### src/rtl/xrisc_dmem_responder_if.sv
// rtl/xrisc_dmem_responder_if.sv - store/load bus, write-log stream and test-status bundle for the dmem responder
interface xrisc_dmem_responder_if #(
    parameter int LOG_DEPTH = 8
);
    localparam int CW = $clog2(LOG_DEPTH) + 1;

    logic          MemWrite;
    logic [31:0]   DataAdr;
    logic [31:0]   WriteData;
    logic [31:0]   ReadData;
    logic          log_valid;
    logic          log_ready;
    logic [31:0]   log_addr;
    logic [31:0]   log_data;
    logic [CW-1:0] log_count;
    logic          log_overflow;
    logic          misaligned;
    logic          done;
    logic          pass;
    logic [30:0]   fail_code;

    modport master (
        output MemWrite, DataAdr, WriteData, log_ready,
        input  ReadData, log_valid, log_addr, log_data, log_count,
               log_overflow, misaligned, done, pass, fail_code
    );

    modport slave (
        input  MemWrite, DataAdr, WriteData, log_ready,
        output ReadData, log_valid, log_addr, log_data, log_count,
               log_overflow, misaligned, done, pass, fail_code
    );
endinterface

### src/rtl/xrisc_dmem_responder.sv
// rtl/xrisc_dmem_responder.sv - data RAM, TOHOST result register and store write-log FIFO for the XRISC core
module xrisc_dmem_responder #(
    parameter int          DEPTH       = 64,
    parameter int          LOG_DEPTH   = 8,
    parameter logic [31:0] TOHOST_ADDR = 32'hFFFF_FFF0
) (
    input logic                    clk,
    input logic                    reset,
    xrisc_dmem_responder_if.slave  bus
);
    localparam int AW = $clog2(DEPTH);
    localparam int PW = $clog2(LOG_DEPTH);
    localparam int CW = PW + 1;

    logic [31:0]   mem   [DEPTH];
    logic [31:0]   log_a [LOG_DEPTH];
    logic [31:0]   log_d [LOG_DEPTH];

    logic [PW-1:0] wr_ptr, rd_ptr, head_ptr;
    logic [CW-1:0] count;
    logic          overflow_q, misaligned_q, done_q, pass_q;
    logic [30:0]   fail_q;
    logic [31:0]   read_data;

    logic          aligned, in_ram, at_tohost, full, push, pop, accept;
    logic [AW-1:0] idx;

    assign idx       = bus.DataAdr[AW+1:2];
    assign aligned   = (bus.DataAdr[1:0] == 2'b00);
    assign in_ram    = (bus.DataAdr < 32'(DEPTH * 4));
    assign at_tohost = (bus.DataAdr == TOHOST_ADDR);
    assign full      = (count == CW'(LOG_DEPTH));
    assign push      = bus.MemWrite;
    assign pop       = (count != '0) && bus.log_ready;
    // A full log still takes a push when the head leaves on the same edge.
    assign accept    = push && (!full || pop);

    always_ff @(posedge clk) begin
        if (!reset && bus.MemWrite && aligned && in_ram)
            mem[idx] <= bus.WriteData;
    end

    always_ff @(posedge clk) begin
        if (!reset && accept) begin
            log_a[wr_ptr] <= bus.DataAdr;
            log_d[wr_ptr] <= bus.WriteData;
        end
    end

    always_ff @(posedge clk) begin
        if (reset) begin
            wr_ptr       <= '0;
            rd_ptr       <= '0;
            count        <= '0;
            overflow_q   <= 1'b0;
            misaligned_q <= 1'b0;
            done_q       <= 1'b0;
            pass_q       <= 1'b0;
            fail_q       <= '0;
        end else begin
            if (accept)
                wr_ptr <= wr_ptr + PW'(1);
            if (pop)
                rd_ptr <= rd_ptr + PW'(1);
            if (accept && !pop)
                count <= count + CW'(1);
            else if (!accept && pop)
                count <= count - CW'(1);
            if (push && full && !pop)
                overflow_q <= 1'b1;
            if (bus.MemWrite && !aligned)
                misaligned_q <= 1'b1;
            if (bus.MemWrite && aligned && at_tohost && !done_q && bus.WriteData != 32'd0) begin
                done_q <= 1'b1;
                pass_q <= (bus.WriteData == 32'd1);
                fail_q <= bus.WriteData[31:1];
            end
        end
    end

    always_comb begin
        read_data = '0;
        if (in_ram)
            read_data = mem[idx];
        else if (at_tohost && done_q)
            read_data = pass_q ? 32'd1 : {fail_q, 1'b0};
    end

    // When empty, point at the slot just popped so the head outputs hold their last value.
    assign head_ptr = (count != '0) ? rd_ptr : rd_ptr - PW'(1);

    assign bus.ReadData     = read_data;
    assign bus.log_valid    = (count != '0);
    assign bus.log_addr     = log_a[head_ptr];
    assign bus.log_data     = log_d[head_ptr];
    assign bus.log_count    = count;
    assign bus.log_overflow = overflow_q;
    assign bus.misaligned   = misaligned_q;
    assign bus.done         = done_q;
    assign bus.pass         = pass_q;
    assign bus.fail_code    = fail_q;
endmodule

### src/flat_wrapper.sv
// flat-port wrapper written by rule: the top's interface ports become plain ports
module xrisc_dmem_responder_flat 
#(
    parameter int          DEPTH       = 64,
    parameter int          LOG_DEPTH   = 8,
    parameter logic [31:0] TOHOST_ADDR = 32'hFFFF_FFF0
)
  (clk, reset, bus_MemWrite, bus_DataAdr, bus_WriteData, bus_log_ready, bus_ReadData, bus_log_valid, bus_log_addr, bus_log_data, bus_log_count, bus_log_overflow, bus_misaligned, bus_done, bus_pass, bus_fail_code);
  xrisc_dmem_responder_if #(.LOG_DEPTH(LOG_DEPTH)) bus_i ();
  input logic clk;
  input logic reset;
  input wire logic [$bits(bus_i.MemWrite)-1:0] bus_MemWrite;
  input wire logic [$bits(bus_i.DataAdr)-1:0] bus_DataAdr;
  input wire logic [$bits(bus_i.WriteData)-1:0] bus_WriteData;
  input wire logic [$bits(bus_i.log_ready)-1:0] bus_log_ready;
  output wire logic [$bits(bus_i.ReadData)-1:0] bus_ReadData;
  output wire logic [$bits(bus_i.log_valid)-1:0] bus_log_valid;
  output wire logic [$bits(bus_i.log_addr)-1:0] bus_log_addr;
  output wire logic [$bits(bus_i.log_data)-1:0] bus_log_data;
  output wire logic [$bits(bus_i.log_count)-1:0] bus_log_count;
  output wire logic [$bits(bus_i.log_overflow)-1:0] bus_log_overflow;
  output wire logic [$bits(bus_i.misaligned)-1:0] bus_misaligned;
  output wire logic [$bits(bus_i.done)-1:0] bus_done;
  output wire logic [$bits(bus_i.pass)-1:0] bus_pass;
  output wire logic [$bits(bus_i.fail_code)-1:0] bus_fail_code;
  assign bus_i.MemWrite = bus_MemWrite;
  assign bus_i.DataAdr = bus_DataAdr;
  assign bus_i.WriteData = bus_WriteData;
  assign bus_i.log_ready = bus_log_ready;
  assign bus_ReadData = bus_i.ReadData;
  assign bus_log_valid = bus_i.log_valid;
  assign bus_log_addr = bus_i.log_addr;
  assign bus_log_data = bus_i.log_data;
  assign bus_log_count = bus_i.log_count;
  assign bus_log_overflow = bus_i.log_overflow;
  assign bus_misaligned = bus_i.misaligned;
  assign bus_done = bus_i.done;
  assign bus_pass = bus_i.pass;
  assign bus_fail_code = bus_i.fail_code;
  xrisc_dmem_responder #(.DEPTH(DEPTH), .LOG_DEPTH(LOG_DEPTH), .TOHOST_ADDR(TOHOST_ADDR)) u_core (.clk(clk), .reset(reset), .bus(bus_i));
endmodule
### config.mk
export PLATFORM = asap7
export DESIGN_NAME = xrisc_dmem_responder_flat
export DESIGN_NICKNAME = d
export VERILOG_FILES = /design/src/rtl/xrisc_dmem_responder_if.sv /design/src/rtl/xrisc_dmem_responder.sv /design/src/flat_wrapper.sv
export SDC_FILE = /design/constraint.sdc
export NUM_CORES = 2
export LEC_CHECK = 0
export BUFFER_PORTS_ARGS = -buffer_cell BUFx2_ASAP7_75t_R
export CORE_MARGIN = 1
export CORE_UTILIZATION = 60
export CORNER = WC
export CTS_CLUSTER_DIAMETER = 50
export CTS_CLUSTER_SIZE = 24
export DETAILED_ROUTE_END_ITERATION = 16
export MAX_ROUTING_LAYER = M5
export PLACE_DENSITY = 0.81
export SLEW_MARGIN = 10
export SYNTH_ARGS = -nofsm -noshare
export SYNTH_HDL_FRONTEND = slang
export SYNTH_SLANG_ARGS = --single-unit
### constraint.sdc
# times in ps, capacitances in fF
create_clock -name clk -period 670 [get_ports clk]
set_input_delay 67 -clock clk [delete_from_list [all_inputs] [get_ports clk]]
set_output_delay 67 -clock clk [all_outputs]
set_load 3 [all_outputs]
### After elaboration in Yosys (flattened, before gate mapping)

Memories as Yosys holds them, arrays and structs flattened.
Cells that the tools add are included.

* reduce and logical (&&, ||, !) cells: 27
* multiplexer cells: 10
* eq/ne operators: 3
* add/sub/neg operators: 5
* order comparisons: 1

Operator list (count)
* two-way mux 32 bit: 3
* equality test 32 x 1 -> 1 bit, second input constant: 1
* equality test 32 bit, second input constant: 1
* < comparator 32 x 9 -> 1 bit, second input constant: 1
* nonzero test 32 bit: 1
* logical AND 1 bit: 16
* two-way mux 4 bit: 2
* adder 3 x 1 -> 3 bit, second input constant: 2
* zero test 1 bit: 6
* adder 4 x 1 -> 4 bit, second input constant: 1
* equality test 4 bit, second input constant: 1
* two-way mux 1 bit: 4
* nonzero test 4 bit: 1
* subtractor 4 x 1 -> 4 bit, second input constant: 1
* two-way mux 3 bit: 1
* subtractor 3 x 1 -> 3 bit, second input constant: 1
* zero test 2 bit: 1
* nonzero test 2 bit: 1
* logical OR 1 bit: 1

* output and inout port bits: 136
* bits in writable memories: 2560
* word-level logic and storage cells: 57
* input port bits: 68
* bits in registers: 45
* memories: 3

Memories
* u_core.mem: depth 64, width 32, rd ports 1, clocked after memory_dff 0, write ports 1, RTL line xrisc_dmem_responder.sv:15 `logic [31:0] mem [DEPTH];`
* u_core.log_a: depth 8, width 32, rd ports 1, clocked after memory_dff 0, write ports 1, RTL line xrisc_dmem_responder.sv:16 `logic [31:0] log_a [LOG_DEPTH];`
* u_core.log_d: depth 8, width 32, rd ports 1, clocked after memory_dff 0, write ports 1, RTL line xrisc_dmem_responder.sv:17 `logic [31:0] log_d [LOG_DEPTH];`

### Longest topological paths before layout

* depth in word-level cells: 8
* mapped depth: 12
* gate-level depth less buffers: 11

### Worst setup path after synthesis

No wires, ideal clock.

* path type: in2out
* start: input bus_DataAdr[3]
* end: output bus_ReadData[27]
* data required time: 603.0 ps
* arrival time: 576.5 ps
* path buffers: 5
* stages on the path: 12
* slack: 26.5 ps
* path through: BUFx2 OR2x2 BUFx2 BUFx2 BUFx2 BUFx2 OAI22x1 AND2x2 AO221x1 AOI22x1 AND4x1 OAI22x1

* cells in the longest elaborated chain, start to end: 4
* elaborated cells between the ends (all ways): 6
* those cells by class: 1 x order compare; 1 x eq/ne; 2 x mux; 1 x reduce/logical; 1 x memory

RTL lines
* start: declaration: RTL line flat_wrapper.sv:13 `input wire logic [$bits(bus_i.DataAdr)-1:0] bus_DataAdr;`
* parallel branches: the longest is 3 deep, another holds < comparator 32 x 9 -> 1 bit
* two-way mux 32 bit (*): RTL line xrisc_dmem_responder.sv:83 `if (in_ram)`
* end: declaration: RTL line flat_wrapper.sv:16 `output wire logic [$bits(bus_i.ReadData)-1:0] bus_ReadData;`

Mark *: on every way between the ends.

### Worst setup path in the final report

* start: register u_core.count[0], in the netlist u_core.bus.log_count[0]
* end: output bus_log_data[11]

* cells in the longest elaborated chain, start to end: 3

RTL lines
* start: declaration: RTL line xrisc_dmem_responder.sv:20 `logic [CW-1:0] count;`
* start signal: assignment: RTL line xrisc_dmem_responder.sv:66 `count <= count + CW'(1);`
* start signal: assignment: RTL line xrisc_dmem_responder.sv:68 `count <= count - CW'(1);`
* nonzero test 4 bit: RTL line xrisc_dmem_responder.sv:90 `assign head_ptr = (count != '0) ? rd_ptr : rd_ptr - PW'(1);`
* two-way mux 3 bit: RTL line xrisc_dmem_responder.sv:90
* memory read (8 x 32 bit)
* end: declaration: RTL line flat_wrapper.sv:19 `output wire logic [$bits(bus_i.log_data)-1:0] bus_log_data;`

No other way between the ends.

==> flow_summary.ini <==
[flow_run]
drv_cap = 0

[final_layout]
drive_gt1_frac = 0.371
diodes = 0
area_growth_pct = 6.54
fill_cells = 12905
final_nets = 13195
regArea_um2 = 760
stdcell_count = 13724
multi_input_area_um2 = 842
post-route-util = 0.644

[floorplan]
core_area_mm2 = 0.00287
io_pins = 204
die_area_mm2 = 0.00311
start_util = 0.604
placementRows = 198
fp.dieH_um = 55.8
dieWidth_um = 55.8

[worst_setup_path]
cp.required_ps = 603
crit_arrival_ps = 710
end_kind = output pin
critical_path_class = reg -> out
cp_max_fo = 32
crit_path_start_kind = flip-flop

[detailed_routing]
drc = 0
num_vias = 129483
viasPerCell = 9.43
firstDrtPassIters = 5
drt_iter0_drc = 3889
wl_m3_mm = 24.6
wl_per_cell_um = 3.65
dr_wl_m4_mm = 9.12
wirelength_mm = 50.1
m2_length_mm = 14.9
postRouteAntennaNets = 0

[timing]
slew_headroom = 0.0671
fin_crit_ps = 777
max_freq_ghz = 1.29
skew_ps = 19.8
setup_viol = 84
maxSlewViolCount = 0
rsz0062_at_grt = true
fin_ws_ps = -107
fin_crit_sh = 1.16
hold_viol_final = 0
worst_slew_pin_slew_ps = 299

[status]
violations = setup timing
status = finished, violations left

[synthesis]
yosys_warnings = 1
ys_dominant_reg_cell = DFFHQNx1
synthCells = 13005
yosys.area.top_type = DFFHQNx1
async_reset_ff_frac = 0
avgSynthCellArea_um2 = 0.133
syn_area_mm2 = 0.00174
netlist.area_leader.share = 0.438
synth-seq-area-share = 0.438
synth-seq-cells = 2605
yosysMostFrequentCell = DFFHQNx1
yosysUniqueCellTypes = 42
synth_nets = 13074
synth_area_leaders = DFFHQNx1 44%, OA21x2 13%, NAND2x1 8.9%, AO21x1 6.6%, BUFx2 5.7%
synth_commonest_cells = 2,605 x DFFHQNx1, 2,259 x OA21x2, 1,767 x NAND2x1, 1,366 x BUFx2, 1,305 x AO21x1

[clock_tree]
root_buffer = BUFx16f
cts_sinks = 2605
cts_tree = built
insertion_delay_ps = 178
cts-buffers-inserted = 122
htreeDepth = 3
clk_pin_slew_ps = 25
clockBufferDepth = 4

[place]
globalplace.congestion = 0.698
dp_hpwl_mm = 32.9
dpl_worst_slack_ps = -17.4
portBuffers = 203
place_inst = 13349

[power]
ir_drop_mv = 8.96
leakage_uw = 25.7
p_per_area_mw_per_mm2 = 5410

[grt]
grt_pass1_vias = 111344
grt_pass1_wl_mm = 70.9
grt_max_degree = 72
grt_util_all_layers = 0.241
grt_overflow = 0

[min_path]
hold_path.class = in -> reg
## sequential cells by signal, indices dropped and copies added (netlist names)
name and cells:
u_core.bus.fail_code 31, u_core.bus.misaligned 1, u_core.bus.pass 1, u_core.bus.done 1, u_core.wr_ptr 3, u_core.log_a 256, u_core.log_d 256, u_core.mem 2048
u_core.rd_ptr 3, u_core.bus.log_count 4, u_core.bus.log_overflow 1
## where the power goes
group	switching, uW	internal (uW)	total [uW]
clock	1170	1440	2610
combinational	1610	1670	3300
sequential	124	3950	4090
total	2900	7070	9990
## stage by stage
stage | power [uW] | setup TNS (ps) | hold slack, ps | cell area (um2)
after floorplan | 6520 | 0 | 74.4 | 1740
after global placement | 7090 | -205 | 76.4 | 1770
after detailed placement | 7120 | -237 | 77.4 | 1770
after CTS | 9890 | -7494 | 0.239 | 1840
after global routing | 10200 | -8268 | 4.10 | 1850
final | 9990 | -6275 | 17.2 | 1850
## metal layers
metal	track usage	vias up	share of wire
M1	-	44588	-
M2	0.422	70888	0.30
M3	0.394	12886	0.49
M4	0.0523	1121	0.18
M5	0.0301	0	0.029
M6	-	0	0
M7	-	-	0
## layout make-up
cell class,instances,share of cell area
Timing Repair Buffer,1404,0.0767
Sequential cell,2605,0.411
Clock inverter,1,0.000174
Multi-Input combinational cell,8236,0.456
Tap cell,596,0.00940
Clock buffer,125,0.0290
Inverter,757,0.0180
## layout by cell type, fill, tap and decap left out, drive strengths merged
| cell type | netlist | layout |
|---|---|---|
| AO222 | 42 | 42 |
| XOR2 | 3 | 3 |
| BUF | 1407 | 1529 |
| AO221 | 435 | 435 |
| OA222 | 40 | 40 |
| OAI21 | 11 | 11 |
| OR3 | 268 | 268 |
| CKINVDC | 0 | 1 |
| OR4 | 27 | 27 |
| AOI21 | 15 | 15 |
| OAI22 | 451 | 451 |
| AND2 | 617 | 617 |
| AND3 | 58 | 58 |
| INV | 757 | 757 |
| FA | 1 | 1 |
| OA21 | 2259 | 2259 |
| AO21 | 1305 | 1305 |
| NAND2 | 1774 | 1774 |
| NOR2 | 433 | 433 |
| XNOR2 | 8 | 8 |
| AND5 | 14 | 14 |
| AND4 | 28 | 28 |
| AO32 | 9 | 9 |
| OA211 | 209 | 209 |
| NAND3 | 8 | 8 |
| OA33 | 2 | 2 |
| AO22 | 35 | 35 |
| OA22 | 59 | 59 |
| AO31 | 37 | 37 |
| OR2 | 6 | 6 |
| AOI221 | 6 | 6 |
| DFFHQN | 2605 | 2605 |
| AOI211 | 1 | 1 |
| OR5 | 6 | 6 |
| AOI22 | 66 | 66 |
| NOR3 | 3 | 3 |
## repair_timing
| action | 4_1_cts | 5_1_grt |
|---|---|---|
| hold endpoints to repair | 576 | 0 |
| cloned | 10 | 3 |
| resized for setup | 184 | 103 |
| setup endpoints to repair | 93 | 96 |
| setup buffers | 50 | 29 |
| pin swaps | 67 | 51 |
| hold buffers | 157 | 0 |
## cell families (layout without fill, tap and decap cells)
group | count (synthesis) | count (layout) | synth area share
AOI/OAI and AO/OA | 4982 | 4982 | 0.317
buffers and inverters | 2164 | 2287 | 0.0787
DFF | 2605 | 2605 | 0.438
adders and majority gates | 1 | 1 | 0.000118
xor gates and xnor gates | 11 | 11 | 0.00102
and+or+nand+nor | 3242 | 3242 | 0.165
## path summary, 6_finish.rpt
path | startpoint | end | slack, ps | cells past startpoint
max reg2reg | u_core.bus.log_count[0]$_SDFFE_PP0P_ | u_core.log_a[3][8]$_DFFE_PP_ | 76 | 10
min | bus_DataAdr[27] | u_core.log_a[5][27]$_DFFE_PP_ | 17 | 5
max | u_core.bus.log_count[0]$_SDFFE_PP0P_ | bus_log_data[11] | -107 | 10
min reg2reg | u_core.mem[38][6]$_DFFE_PP_ | u_core.mem[38][6]$_DFFE_PP_ | 79 | 1
## worst max-delay path, cell delays in order, from the launching register on
cell and delay [ps]:
DFFHQNx1 83, AND3x2 50, AND2x4 36, XNOR2x2 68
BUFx12f 36, BUFx12f 35, AND2x2 43, OR3x1 43
OA211x2 55, NOR2x1 27, BUFx3 38
Power figures use the tool's default switching activity.
